File: src/rtl/agat_pkg.sv
// Shared definitions for the Agat sector fetch path: FSM states, fetch status codes
// and the 4&4 address-field decode used by both the reader and the address-field writer.
package agat_pkg;

  typedef enum logic [2:0] {
    S_IDLE,
    S_HUNT,
    S_ADDR,
    S_WAIT_DATA,
    S_DATA,
    S_FINISH
  } state_t;

  typedef enum logic [1:0] {
    ST_OK          = 2'd0,
    ST_NOT_FOUND   = 2'd1,
    ST_SHORT_FIELD = 2'd2,
    ST_ABORTED     = 2'd3
  } status_t;

  // 4&4: odd byte carries value bits 7,5,3,1 and even byte carries 6,4,2,0, both ORed with 0xAA.
  function automatic logic [7:0] dec44(input logic [7:0] odd, input logic [7:0] even);
    return {odd[6:0], 1'b1} & even;
  endfunction

endpackage

File: src/rtl/agat_addr_field_decoder.sv
// Captures the 8 raw address-field bytes, 4&4-decodes them and reports checksum and
// target match combinationally while the eighth byte is on byte_in.
module agat_addr_field_decoder
  import agat_pkg::*;
(
  input  logic       clk,
  input  logic       reset_n,
  input  logic       restart,
  input  logic       capture,
  input  logic [7:0] byte_in,
  input  logic [1:0] format_in,
  input  logic [7:0] target_track,
  input  logic [7:0] target_sector,
  output logic       at_last,
  output logic       chk_ok,
  output logic       match,
  output logic [7:0] volume,
  output logic [1:0] format
);

  logic [2:0] byte_idx;
  logic [7:0] raw [0:6];
  logic [1:0] fmt_q;
  logic [7:0] vol, trk, sec, chk;

  always_ff @(posedge clk or negedge reset_n) begin
    if (!reset_n) begin
      byte_idx <= '0;
      fmt_q    <= '0;
      for (int i = 0; i < 7; i++) raw[i] <= '0;
    end else if (restart) begin
      byte_idx <= '0;
      fmt_q    <= format_in;
    end else if (capture) begin
      if (byte_idx != 3'd7) raw[byte_idx] <= byte_in;
      byte_idx <= byte_idx + 3'd1;
    end
  end

  // The checksum pair's even byte is never stored; it is decoded straight off the bus.
  always_comb begin
    vol = dec44(raw[0], raw[1]);
    trk = dec44(raw[2], raw[3]);
    sec = dec44(raw[4], raw[5]);
    chk = dec44(raw[6], byte_in);
  end

  assign at_last = (byte_idx == 3'd7);
  assign chk_ok  = ((vol ^ trk ^ sec ^ chk) == 8'h00);
  assign match   = (trk == target_track) && (sec == target_sector);
  assign volume  = vol;
  assign format  = fmt_q;

endmodule

File: src/rtl/agat_sector_sequencer.sv
// Command-driven single-sector fetch: hunts an address field, matches track/sector,
// then forwards the following raw data field, with optional Apple-then-native probing.
module agat_sector_sequencer
  import agat_pkg::*;
#(
  parameter int DATA_BYTES  = 343,
  parameter int DATA_WINDOW = 32,
  parameter int MAX_REVS    = 2
) (
  input  logic       clk,
  input  logic       reset_n,
  input  logic       cmd_start,
  input  logic       cmd_abort,
  input  logic       auto_probe,
  input  logic       native_first,
  input  logic [7:0] target_track,
  input  logic [7:0] target_sector,
  input  logic       index_pulse,
  input  logic       det_addr_mark,
  input  logic       det_data_mark,
  input  logic [7:0] det_byte,
  input  logic       det_byte_ready,
  input  logic [1:0] det_format,
  output logic       det_enable,
  output logic       det_agat_native,
  output logic [7:0] out_byte,
  output logic       out_valid,
  output logic       busy,
  output logic       done,
  output logic [1:0] status,
  output logic [7:0] found_volume,
  output logic [1:0] found_format,
  output logic [7:0] hdr_err_cnt
);

  state_t     state_q, state_d;
  logic [7:0] tgt_track_q, tgt_sector_q;
  logic [1:0] rev_cnt_q;
  logic [5:0] gap_cnt_q;
  logic [8:0] data_cnt_q;
  logic [1:0] status_q, status_d;
  logic       first_try_q, mode_gap_q, native_q;
  logic [7:0] hdr_err_q, found_vol_q;
  logic [1:0] found_fmt_q;
  logic [7:0] byte_p1;
  logic       vld_p1;

  logic dec_restart, dec_capture, dec_at_last, dec_chk_ok, dec_match;
  logic [7:0] dec_volume;
  logic [1:0] dec_format;

  logic rev_phase, timeout, rev_inc, do_probe, start_fetch, emit, status_set;
  logic err_inc, found_latch, gap_clr, gap_inc, data_clr;

  agat_addr_field_decoder u_addr (
    .clk           (clk),
    .reset_n       (reset_n),
    .restart       (dec_restart),
    .capture       (dec_capture),
    .byte_in       (det_byte),
    .format_in     (det_format),
    .target_track  (tgt_track_q),
    .target_sector (tgt_sector_q),
    .at_last       (dec_at_last),
    .chk_ok        (dec_chk_ok),
    .match         (dec_match),
    .volume        (dec_volume),
    .format        (dec_format)
  );

  assign rev_phase = (state_q == S_HUNT) || (state_q == S_ADDR) || (state_q == S_WAIT_DATA);
  assign timeout   = rev_phase && index_pulse && (rev_cnt_q == 2'(MAX_REVS - 1));
  assign rev_inc   = rev_phase && index_pulse && !timeout;

  always_comb begin
    state_d     = state_q;
    status_d    = status_q;
    status_set  = 1'b0;
    start_fetch = 1'b0;
    do_probe    = 1'b0;
    dec_restart = 1'b0;
    dec_capture = 1'b0;
    emit        = 1'b0;
    err_inc     = 1'b0;
    found_latch = 1'b0;
    gap_clr     = 1'b0;
    gap_inc     = 1'b0;
    data_clr    = 1'b0;
    case (state_q)
      S_IDLE: begin
        if (cmd_start) begin
          start_fetch = 1'b1;
          state_d     = S_HUNT;
        end
      end
      // The fetch has already ended here; a late abort must not produce a second done.
      S_FINISH: state_d = S_IDLE;
      default: begin
        if (cmd_abort) begin
          status_set = 1'b1;
          status_d   = ST_ABORTED;
          state_d    = S_FINISH;
        end else if (timeout) begin
          if (auto_probe && first_try_q) begin
            do_probe = 1'b1;
            state_d  = S_HUNT;
          end else begin
            status_set = 1'b1;
            status_d   = ST_NOT_FOUND;
            state_d    = S_FINISH;
          end
        end else if (!mode_gap_q) begin
          case (state_q)
            S_HUNT: begin
              if (det_addr_mark) begin
                dec_restart = 1'b1;
                state_d     = S_ADDR;
              end
            end
            S_ADDR: begin
              if (det_addr_mark) begin
                dec_restart = 1'b1;
              end else if (det_byte_ready) begin
                dec_capture = 1'b1;
                if (dec_at_last) begin
                  if (!dec_chk_ok) begin
                    err_inc = 1'b1;
                    state_d = S_HUNT;
                  end else if (!dec_match) begin
                    state_d = S_HUNT;
                  end else begin
                    found_latch = 1'b1;
                    gap_clr     = 1'b1;
                    state_d     = S_WAIT_DATA;
                  end
                end
              end
            end
            S_WAIT_DATA: begin
              if (det_addr_mark) begin
                state_d = S_HUNT;
              end else if (det_data_mark) begin
                data_clr = 1'b1;
                state_d  = S_DATA;
              end else if (gap_cnt_q == 6'(DATA_WINDOW)) begin
                state_d = S_HUNT;
              end else if (det_byte_ready) begin
                gap_inc = 1'b1;
              end
            end
            S_DATA: begin
              if (det_addr_mark || det_data_mark) begin
                status_set = 1'b1;
                status_d   = ST_SHORT_FIELD;
                state_d    = S_FINISH;
              end else if (det_byte_ready) begin
                emit = 1'b1;
                if (data_cnt_q == 9'(DATA_BYTES - 1)) begin
                  status_set = 1'b1;
                  status_d   = ST_OK;
                  state_d    = S_FINISH;
                end
              end
            end
            default: ;
          endcase
        end
      end
    endcase
  end

  always_ff @(posedge clk or negedge reset_n) begin
    if (!reset_n) begin
      state_q      <= S_IDLE;
      tgt_track_q  <= '0;
      tgt_sector_q <= '0;
      rev_cnt_q    <= '0;
      gap_cnt_q    <= '0;
      data_cnt_q   <= '0;
      status_q     <= ST_OK;
      first_try_q  <= 1'b0;
      mode_gap_q   <= 1'b0;
      native_q     <= 1'b0;
      hdr_err_q    <= '0;
      found_vol_q  <= '0;
      found_fmt_q  <= '0;
      byte_p1      <= '0;
      vld_p1       <= 1'b0;
    end else begin
      state_q    <= state_d;
      mode_gap_q <= do_probe;
      // Output stage: one cycle behind the detector strobe
      vld_p1     <= emit;
      if (emit) byte_p1 <= det_byte;
      if (start_fetch) begin
        tgt_track_q  <= target_track;
        tgt_sector_q <= target_sector;
        native_q     <= native_first;
        rev_cnt_q    <= '0;
        hdr_err_q    <= '0;
        status_q     <= ST_OK;
        first_try_q  <= 1'b1;
      end
      if (rev_inc) rev_cnt_q <= rev_cnt_q + 2'd1;
      if (do_probe) begin
        rev_cnt_q   <= '0;
        native_q    <= ~native_q;
        first_try_q <= 1'b0;
      end
      if (status_set) status_q <= status_d;
      if (err_inc && hdr_err_q != 8'hFF) hdr_err_q <= hdr_err_q + 8'd1;
      if (found_latch) begin
        found_vol_q <= dec_volume;
        found_fmt_q <= dec_format;
      end
      if (gap_clr) gap_cnt_q <= '0;
      else if (gap_inc) gap_cnt_q <= gap_cnt_q + 6'd1;
      if (data_clr) data_cnt_q <= '0;
      else if (emit) data_cnt_q <= data_cnt_q + 9'd1;
    end
  end

  assign busy            = (state_q != S_IDLE) && (state_q != S_FINISH);
  assign det_enable      = busy && !mode_gap_q;
  assign det_agat_native = native_q;
  assign done            = (state_q == S_FINISH);
  assign status          = status_q;
  assign out_byte        = byte_p1;
  assign out_valid       = vld_p1;
  assign found_volume    = found_vol_q;
  assign found_format    = found_fmt_q;
  assign hdr_err_cnt     = hdr_err_q;

endmodule

File: config.mk
export PLATFORM = ihp-sg13g2
export DESIGN_NAME = agat_sector_sequencer
export DESIGN_NICKNAME = d
export VERILOG_FILES = /design/src/rtl/agat_pkg.sv /design/src/rtl/agat_addr_field_decoder.sv /design/src/rtl/agat_sector_sequencer.sv
export SDC_FILE = /design/constraint.sdc
export NUM_CORES = 1
export LEC_CHECK = 0
export BUFFER_PORTS_ARGS = -buffer_cell sg13g2_buf_4
export CORE_MARGIN = 22
export CORE_UTILIZATION = 40
export CTS_BUF_LIST = sg13g2_buf_4
export CTS_CLUSTER_SIZE = 5
export DETAILED_ROUTE_END_ITERATION = 6
export PLACE_DENSITY = 0.66
export SYNTH_ARGS = -nofsm -noshare
export SYNTH_HDL_FRONTEND = slang
export SYNTH_SLANG_ARGS = --single-unit
File: constraint.sdc
create_clock -name clk -period 2.2 [get_ports clk]
set_input_delay 0.33 -clock clk [delete_from_list [all_inputs] [get_ports clk]]
set_output_delay 0.33 -clock clk [all_outputs]
set_load 0.02 [all_outputs]
==> results of run 1 <==
-- layer usage --
| layer | track usage | part of all wire |
|---|---|---|
| Metal5 | 0 | 0 |
| Metal4 | 0.000399 | 0.011 |
| Metal2 | 0.149 | 0.51 |
| Metal3 | 0.107 | 0.48 |
-- cell type report --
cell class,instances,share of cell area
multi-input combinational,364,0.350
inverter,19,0.00810
clock inverter,3,0.00128
sequential,125,0.480
timing repair buffer,117,0.105
clock buffer,49,0.0557
-- sequential cells by signal, summed over array words and instances (netlist names), 2 cells and up --
| signal | flops |
|---|---|
| rev_cnt_q | 2 |
| u_addr.raw | 52 |
| state_q | 3 |
| out_byte | 8 |
| tgt_track_q | 8 |
| found_volume | 8 |
| gap_cnt_q | 6 |
| data_cnt_q | 9 |
| status | 2 |
| found_format | 2 |
| u_addr.byte_idx | 3 |
| u_addr.format | 2 |
| hdr_err_cnt | 8 |
| tgt_sector_q | 8 |
-- kinds of logic (layout without fill, tap and decap cells) --
| kind of cell | Yosys count | after routing |
|---|---|---|
| DFF | 125 | 125 |
| buffers and inverters | 55 | 188 |
| muxes | 88 | 88 |
| AOI/OAI and AO/OA | 48 | 48 |
| and+or+nand+nor | 166 | 166 |
| xor gates and xnor gates | 62 | 62 |
-- cell usage in the layout (no fill, tap or decap), drive strengths merged, types with 14 or more instances in the layout --
cell type,synthesis,final
nand3,14,14
xor2,24,24
o21ai,30,30
nor2,26,26
buf,36,166
inv,19,22
and2,14,14
xnor2,38,38
nor3,14,14
nand2,53,53
dfrbpq,125,125
mux2,88,88
-- stage by stage --
| step | instance area (um^2) | util | hold WS (ns) | std cells | setup slack, ns |
|---|---|---|---|---|---|
| after floorplan | 11200 | - | 0.270 | 544 | 0.663 |
| after global placement | 12000 | 0.433 | 0.286 | 625 | 0.259 |
| after detailed placement | 12000 | 0.433 | 0.288 | 625 | 0.183 |
| after CTS | 12800 | 0.459 | 0.113 | 677 | 0.340 |
| after global routing | 12800 | 0.459 | 0.0940 | 677 | 0.242 |
| final | 12800 | 0.459 | 0.137 | 677 | 0.349 |
-- worst paths after layout --
check	startpoint	endpoint	slack [ns]	cells after the start
setup / recovery	state_q[2]	u_addr.raw[37]	0.35	6
max in group asynchronous	reset_n	tgt_track_q[3]	1.36	4
min in group asynchronous	reset_n	u_addr.raw[26]	0.29	2
hold reg to reg	rev_cnt_q[1]	rev_cnt_q[1]	0.30	1
setup reg to reg	state_q[2]	u_addr.raw[37]	0.35	6
hold / removal	native_first	det_agat_native	0.14	3
-- worst reg2reg max path: stages (launching register included) --
cell,delay (ns)
dfrbpq_1,0.22
nand2b_1,0.17
nor2_1,0.11
nand3_1,0.20
nand2b_1,0.20
nor3_1,0.54
mux2_2,0.29
-- where the power goes --
group | internal [mW] | switching, mW | total (mW)
clock | 0.814 | 0.600 | 1.41
sequential | 3.61 | 0.177 | 3.78
combinational | 0.540 | 0.485 | 1.03
total | 4.96 | 1.26 | 6.22
==> flow_summary.yaml, run 1 <==
yosys:
  yosysTopAreaCellShare: 0.546
  synth_top_area_cell: "dfrbpq_1"
  synth_common_cells: "dfrbpq_1, mux2_1, nand2_1"
  syn_nets: 580
  syn-cell-area_mm2: 0.0112
  synth_area_leaders: "dfrbpq_1, mux2_1, xnor2_1, nand2_1, xor2_1"
  synth_compound_area_frac: 0.0413
  synth_cells: 544
  synthXorXnorAreaFrac: 0.0803
  yosysMostFrequentCell: "dfrbpq_1"
  ys_seq_area_frac: 0.546
  synth_comb_area_leader: "multiplexers"
  synth-seq-cells: 125
  yosysWarnings: 1
  ys.flop_type: "dfrbpq_1"
  muxShareOfSynthArea: 0.144
  synth-simple-area-share: 0.133
  yosysUniqueCellTypes: 33
  syn_avg_cell_area_um2: 20.6
sta:
  setup_viol: 0
  relSlewSlack: 0.738
  drv_fanout: 1
  fin_worst_skew_ns: 0.0111
  rsz0062_at_grt: "no"
  tns_ns: 0
  min_period_ns: 1.85
  finalCritPeriodShare: 0.842
  finalHoldViolCount: 0
  fmax_mhz: 540
  tightest_slew_ns: 0.656
  final_max_slew_viol_count: 0
worst_setup_path:
  path_delay_family: "simple AND/OR/NAND/NOR gates"
  crit_path_top_delay_cell: "nor3_1"
  cpMostUsedCell: "nand2b_1"
  crit_arrival_ns: 2.11
  path_cells: "nand2b_1 -> nor2_1 -> nand3_1 -> nand2b_1 -> nor3_1 -> mux2_2"
  cp_max_fo: 7
  critical_path.endpoint_type: "flip-flop"
  startpoint_type: "flip-flop"
  crit_type: "flip-flop to flip-flop"
  required_ns: 2.46
  crit_buf_inv: 0
  crit_path_max_incr_delay_ns: 0.54
placed_design:
  io_buffers: 68
  dpl.hpwl_mm: 15.8
  place.gp.congestion: 0.518
grt:
  grt_max_degree: 17
  grt_pass1_wl_mm: 32.0
  grt.total_usage: 0.0630
  grt.overflow.total: 0
  grt_pass1_vias: 4657
  antenna_found_initial: 0
clock_tree:
  clkSlewWorstSetupHoldPaths_ns: 0.04
  cts_buffer_depth: 3
  cts.sinks: 125
  cts_buffers: 49
  cts_tree: "done"
  cts_root_buf: "buf_4"
  postCtsResizedCells: 0
  ctsHoldBuffers: 0
  clock_latency_ns: 0.38
  htree_levels: 5
  cts_setup_buffers: 0
floorplanning:
  coreArea_mm2: 0.0278
  num_tap_cells: 0
  die_w_um: 211
  die_h_um: 211
  num_rows: 44
  dieArea_mm2: 0.0447
  io_pins: 69
  start_util: 0.404
pwr:
  ir_drop_uv: 5390
  power.leakage_nw: 1020
  p_per_area_mw_per_mm2: 488
  power_mw: 6.22
detailed_routing:
  vias: 4229
  drt-initial-drc-count: 178
  drc: 0
  final_antenna_net_count: 0
  firstDrtPassIters: 4
  wl_metal3_mm: 9.82
  vias_per_cell: 6.25
  wl_per_cell_um: 30.3
  wl_metal2_mm: 10.5
  wl_mm: 20.5
  metal4_length_um: 228
finish:
  fillers: 1606
  drive_gt1_frac: 0.201
  n_antenna_cell: 0
  regArea_mm2: 0.00612
  multi_input_area_mm2: 0.00447
  num-nets-final: 712
  syn_to_final_growth_pct: 13.8
job:
  maxCapViolations: 0
status:
  violations: "fanout limit"
  status: "complete, but fails checks"
min_path:
  hold_class: "input pin to flip-flop"
Power figures use the tool's default switching activity.
==> run 2, diff against run 1 <==
Settings changed: PLACE_DENSITY 0.66 to 0.68.
Clock period 2.2 ns to 1.6 ns, I/O delays scaled along.
==> run 2 against run 1 <==
  * Critical endpoint is now found_format[1]
  * Combinational power grew 43%
  * The run still ends with fanout limit unresolved
  * Critical path depth grew 2
  * Clock power grew 37%
  * Flip-flop and latch count is the same
  * Register-to-register slack lost 0.27 ns
  * Sequential power grew 38%
  * Via count grew 3.0%
  * Clock-buffer cell count is the same
  * Largest cell class unchanged
  * Sequential share of layout area shrank 1.1 points
==> flow_summary.yaml, run 2 (same netlist as run 1, synthesis figures left out) <==
clock_tree:
  cts_buffers: 49
  htree_levels: 5
  cts_buffer_depth: 3
  cts_tree: "done"
  clock_latency_ns: 0.38
  cts.sinks: 125
  cts_root_buf: "buf_4"
  clkSlewWorstSetupHoldPaths_ns: 0.04
status:
  status: "complete, but fails checks"
  violations: "fanout limit"
finish:
  final_cell_mix: "dfrbpq_1, buf_4, mux2_1"
  stdcell_count: 707
  syn_to_final_growth_pct: 16.5
  drive_gt1_frac: 0.225
  largest_reg_flops: 52
  num-nets-final: 742
  largest_register: "u_addr.raw"
  n_antenna_cell: 0
  mostFrequentLayoutCell: "dfrbpq_1"
  fillers: 1589
  postLayoutCellArea_mm2: 0.0131
  top_regs: "u_addr.raw (52), data_cnt_q (9)"
pwr:
  swShare: 0.204
  seq_power_share: 0.605
  ir_drop_uv: 9980
  pwr-share-comb: 0.171
  netSwitchingPower_mw: 1.75
  power.leakage_nw: 999
  pwr-share-clk: 0.224
  intPower_mw: 6.86
  p_per_area_mw_per_mm2: 660
worst_setup_path:
  cp_max_fo: 8
  crit_type: "flip-flop to flip-flop"
  path_cells: "nand2_1 -> xnor2_1 -> xnor2_1 -> nor4_2 -> nand4_1 -> or2_1 -> buf_2 -> mux2_1"
  crit_arrival_ns: 1.78
  crit_path_top_delay_cell: "nor4_2"
  required_ns: 1.86
  startpoint_type: "flip-flop"
  cpMostUsedCell: "xnor2_1"
  critical_path.endpoint_type: "flip-flop"
  path_delay_family: "simple AND/OR/NAND/NOR gates"
  crit_buf_inv: 1
  crit_path_max_incr_delay_ns: 0.21
floorplanning:
  die_h_um: 211
  die_w_um: 211
  num_tap_cells: 0
  start_util: 0.404
  num_rows: 44
  dieArea_mm2: 0.0447
  coreArea_mm2: 0.0278
  io_pins: 69
detailed_routing:
  drc: 0
  wl_metal3_mm: 9.98
  wl_mm: 20.9
  vias: 4355
  drt-initial-drc-count: 182
  metal4_length_um: 338
  wl_metal2_mm: 10.6
  final_antenna_net_count: 0
  vias_per_cell: 6.16
  wl_per_cell_um: 29.6
  firstDrtPassIters: 4
job:
  maxCapViolations: 0
placed_design:
  place.gp.congestion: 0.501
  io_buffers: 68
  dp.cells: 646
  place_area_mm2: 0.0122
  post-place-ws_ns: 0.0247
  dpl.hpwl_mm: 16.0
sta:
  fin_worst_skew_ns: 0.0116
  drv_fanout: 1
  finalCritPeriodShare: 0.950
  fmax_mhz: 658
  tightest_slew_ns: 0.241
  setup_slack_ns: 0.0797
  relSlewSlack: 0.904
  holdWs_ns: 0.0422
  min_period_ns: 1.52
  rsz0062_at_grt: "no"
  final_max_slew_viol_count: 0
  tns_ns: 0
  setup_viol: 0
  finalHoldViolCount: 0
grt:
  grt_pass1_vias: 4730
  antenna_found_initial: 0
  grt.total_usage: 0.0632
  grt_max_degree: 17
  grt_pass1_wl_mm: 32.4
  grt.overflow.total: 0
min_path:
  hold_class: "input pin to flip-flop"
## run 2: cell count changes in the layout (fill, tap and decap cells not counted), sizes merged
cell,change
buf,+30
## run 2: power by group through the flow
stage	sequential [mW]	clock [mW]	combinational [mW]
floorplan	5.21	0	0.958
global placement	5.25	0	1.41
detailed placement	5.26	0	1.45
CTS	5.22	1.95	1.46
global route	5.26	2.11	1.60
finish	5.21	1.93	1.47
## run 2: path summary, 6_finish.rpt
| kind | start | slack (ns) | depth (start not counted) | endpoint |
|---|---|---|---|---|
| worst max-delay path | u_addr.raw[53] | 0.08 | 8 | found_format[1] |
| worst min-delay path | native_first | 0.04 | 3 | det_agat_native |
| worst max register to register | u_addr.raw[53] | 0.08 | 8 | found_format[1] |
| worst min register to register | rev_cnt_q[1] | 0.30 | 1 | rev_cnt_q[1] |
| max in group asynchronous | reset_n | 0.98 | 3 | u_addr.raw[31] |
| min in group asynchronous | reset_n | 0.10 | 1 | state_q[1] |
## run 2: timing repair
| item | CTS | global route |
|---|---|---|
| hold buffers | 0 | 0 |
| hold endpoints to repair | 0 | 0 |
| setup endpoints to repair | 0 | 66 |
| gates resized for setup | 0 | 12 |
| setup buffers | 0 | 9 |
## run 2: through the flow
stage                     power (mW)   util
after floorplan                 6.17      -
after global routing            8.98  0.470
after detailed placement        6.70  0.440
after CTS                       8.63  0.466
after global placement          6.66  0.440
final                           8.61  0.470
## run 2: metal layers
metal | global-route usage | vias up | part of all wire
Metal5 | 0 | - | 0
Metal4 | 0 | 0 | 0.016
Metal3 | 0.106 | 74 | 0.48
Metal2 | 0.152 | 2023 | 0.51
Metal1 | - | 2258 | -
## run 2: cell type report
class                   count  area, um^2  share of cell area
multi-input cells         364        4500               0.345
inverters                  19         103             0.00792
clock buffers              49         711              0.0545
repair buffers            147        1600               0.122
flip-flops and latches    125        6130               0.469
clock inverters             3        16.3             0.00125
## run 2: worst reg2reg max path, stage by stage (launching register included)
cell and delay, ns:
dfrbpq_1 0.19, nand2_1 0.12, xnor2_1 0.13, xnor2_1 0.12, nor4_2 0.21, nand4_1 0.17
or2_1 0.17, buf_2 0.13, mux2_1 0.15
==> run 3, diff against run 2 <==
Settings changed: ABC_AREA from default to 1, PLACE_DENSITY 0.68 to 0.69.
==> run 3 against run 2 <==
  * Non-clock buffer count grew 1
  * Final area grew 1.2%
  * Power grew 0.28%
  * Register-to-register slack gained 0.05 ns
  * Die area shrank 1.9%
  * Clock skew grew 0.0050 ns
  * Clock power is essentially flat
  * Sequential power is essentially flat
  * The flow still finishes with violations (fanout limit)
  * Highest routed layer is now Metal5
==> flow_summary.yaml, run 3 <==
sta:
  fmax_mhz: 679
  finalHoldViolCount: 0
  relSlewSlack: 0.899
  setup_slack_ns: 0.126
  tightest_slew_ns: 0.254
  fin_worst_skew_ns: 0.0166
  drv_fanout: 1
  finalCritPeriodShare: 0.921
  final_max_slew_viol_count: 0
  min_period_ns: 1.47
  setup_viol: 0
yosys:
  yosysMostFrequentCell: "nand2_1"
  yosysWarnings: 1
  synth-simple-area-share: 0.230
  synth_top_area_cell: "dfrbpq_1"
  synth_cells: 670
  muxShareOfSynthArea: 0.0265
  syn_nets: 706
  synth-seq-cells: 125
  synth_area_leaders: "dfrbpq_1, nand2_1, o21ai_1, nor2_1, xnor2_1"
  syn_avg_cell_area_um2: 16.3
  yosysTopAreaCellShare: 0.560
  synth_common_cells: "nand2_1, dfrbpq_1, nor2_1"
  ys_seq_area_frac: 0.560
  yosysUniqueCellTypes: 30
  ys.flop_type: "dfrbpq_1"
  syn-cell-area_mm2: 0.0109
  synth_compound_area_frac: 0.0798
  synthXorXnorAreaFrac: 0.0584
  synth_comb_area_leader: "simple AND/OR/NAND/NOR gates"
grt:
  grt.total_usage: 0.0637
  grt_pass1_vias: 5020
  use_metal2: 0.144
  gr-usage-metal3: 0.113
  antenna_found_initial: 0
  grt_use_metal4: 0.000602
  grt_pass1_wl_mm: 32.2
  grt_max_degree: 17
  top_usage_layer: "Metal2"
  grt.overflow.total: 0
min_path:
  hold_class: "input pin to flip-flop"
pwr:
  power.leakage_nw: 923
  pwr-share-comb: 0.166
  pwr-share-clk: 0.227
  swShare: 0.210
  seq_power_share: 0.607
  intPower_mw: 6.82
  p_per_area_mw_per_mm2: 653
  ir_drop_uv: 7390
  netSwitchingPower_mw: 1.82
  power_mw: 8.64
floorplanning:
  num_tap_cells: 0
  coreArea_mm2: 0.0268
  dieArea_mm2: 0.0438
  num_rows: 43
  start_util: 0.408
  io_pins: 69
  die_w_um: 209
  die_h_um: 209
finish:
  drive_gt1_frac: 0.181
  largest_register: "u_addr.raw"
  postLayoutCellArea_mm2: 0.0132
  largest_reg_flops: 52
  final_cell_mix: "nand2_1, dfrbpq_1, buf_4"
  top_regs: "u_addr.raw (52), data_cnt_q (9)"
  mostFrequentLayoutCell: "nand2_1"
  num-nets-final: 888
  n_antenna_cell: 0
  syn_to_final_growth_pct: 20.8
clock_tree:
  clkSlewWorstSetupHoldPaths_ns: 0.04
  cts_buffer_depth: 3
  cts_tree: "done"
  cts_buffers: 49
  cts_root_buf: "buf_4"
  cts.sinks: 125
  htree_levels: 5
  clock_latency_ns: 0.39
status:
  status: "complete, but fails checks"
  violations: "fanout limit"
detailed_routing:
  vias_per_cell: 5.64
  firstDrtPassIters: 4
  drt-initial-drc-count: 183
  drc: 0
  final_antenna_net_count: 0
  wl_mm: 20.4
  vias: 4810
  wl_per_cell_um: 23.9
placed_design:
  dpl.hpwl_mm: 15.7
  place.gp.congestion: 0.512
  post-place-ws_ns: -0.0355
  io_buffers: 68
  place_area_mm2: 0.0123
worst_setup_path:
  crit_arrival_ns: 1.73
  startpoint_type: "flip-flop"
  r2r_setup_slack_ns: 0.13
  r2r_cells: 12
  required_ns: 1.86
  crit_end: "found_volume[0]"
  crit_type: "flip-flop to flip-flop"
  timing.rr.end: "found_volume[0]"
  cp_max_fo: 8
  r2r_start: "u_addr.raw[33]"
  crit_start: "u_addr.raw[33]"
  critical_path.endpoint_type: "flip-flop"
job:
  maxCapViolations: 0
run 3: repair_timing:
item                                    in CTS  in global routing
pin swaps                                    1                  3
setup buffers                                1                  1
gates resized for setup                      0                 14
endpoints found under the setup margin       8                 22
hold buffers                                 0                  7
endpoints found under the hold margin        0                  7
run 3: cell families after synthesis:
family | Yosys count
buf+inv | 73
flops | 125
simple gates | 317
compound gates | 95
xor+xnor | 44
mux | 16
run 3: worst min path at each step:
stage                     start               to  slack, ns  cells past startpoint
2_1_floorplan      rev_cnt_q[1]     rev_cnt_q[1]       0.25                      2
3_3_place_gp       rev_cnt_q[1]     rev_cnt_q[1]       0.26                      2
6_report        target_track[0]   tgt_track_q[0]       0.05                      2
4_1_cts        target_sector[5]  tgt_sector_q[5]      0.004                      3
5_1_grt        target_sector[4]  tgt_sector_q[4]      0.001                      2
3_5_place_dp       rev_cnt_q[1]     rev_cnt_q[1]       0.28                      2
run 3: area by class of cell:
class / instances / area [um^2]
Fill cell: 1560 / 13600
Clock inverter: 3 / 16.3
Sequential cell: 125 / 6130
Inverter: 56 / 305
Clock buffer: 49 / 711
Multi-Input combinational cell: 472 / 4360
Timing Repair Buffer: 148 / 1700
run 3: power by group through the flow:
stage	clock network, mW	logic (mW)	registers [mW]
2_1_floorplan	0	0.841	5.27
3_3_place_gp	0	1.41	5.28
3_5_place_dp	0	1.42	5.29
4_1_cts	1.99	1.44	5.24
5_1_grt	2.15	1.60	5.29
6_report	1.96	1.44	5.24
run 3: worst max-delay path, stage by stage (launching register included):
cell and delay [ns]:
dfrbpq_1 0.19, nand2_1 0.13, xor2_1 0.11, nand2_1 0.06, nor2_1 0.09, nand2_1 0.08, nor2_1 0.13, nand3_1 0.14
nor2b_2 0.09, buf_4 0.13, buf_8 0.08, nand2_1 0.05, o21ai_1 0.05
run 3: layer usage:
layer	wire, um	up-vias	part of all wire
Metal4	363	2	0.018
Metal2	10100	2122	0.49
Metal1	-	2628	-
Metal5	19	-	0.00093
Metal3	9980	58	0.49
run 3: metrics by stage:
step | hold WS (ns) | cells | TNS (ns) | utilization
2_1_floorplan | 0.246 | 670 | 0 | -
3_3_place_gp | 0.256 | 793 | 0 | 0.459
3_5_place_dp | 0.277 | 793 | -0.124 | 0.459
4_1_cts | 0.00405 | 846 | 0 | 0.487
5_1_grt | 0.00139 | 853 | -0.00462 | 0.492
6_report | 0.0453 | 853 | 0 | 0.492
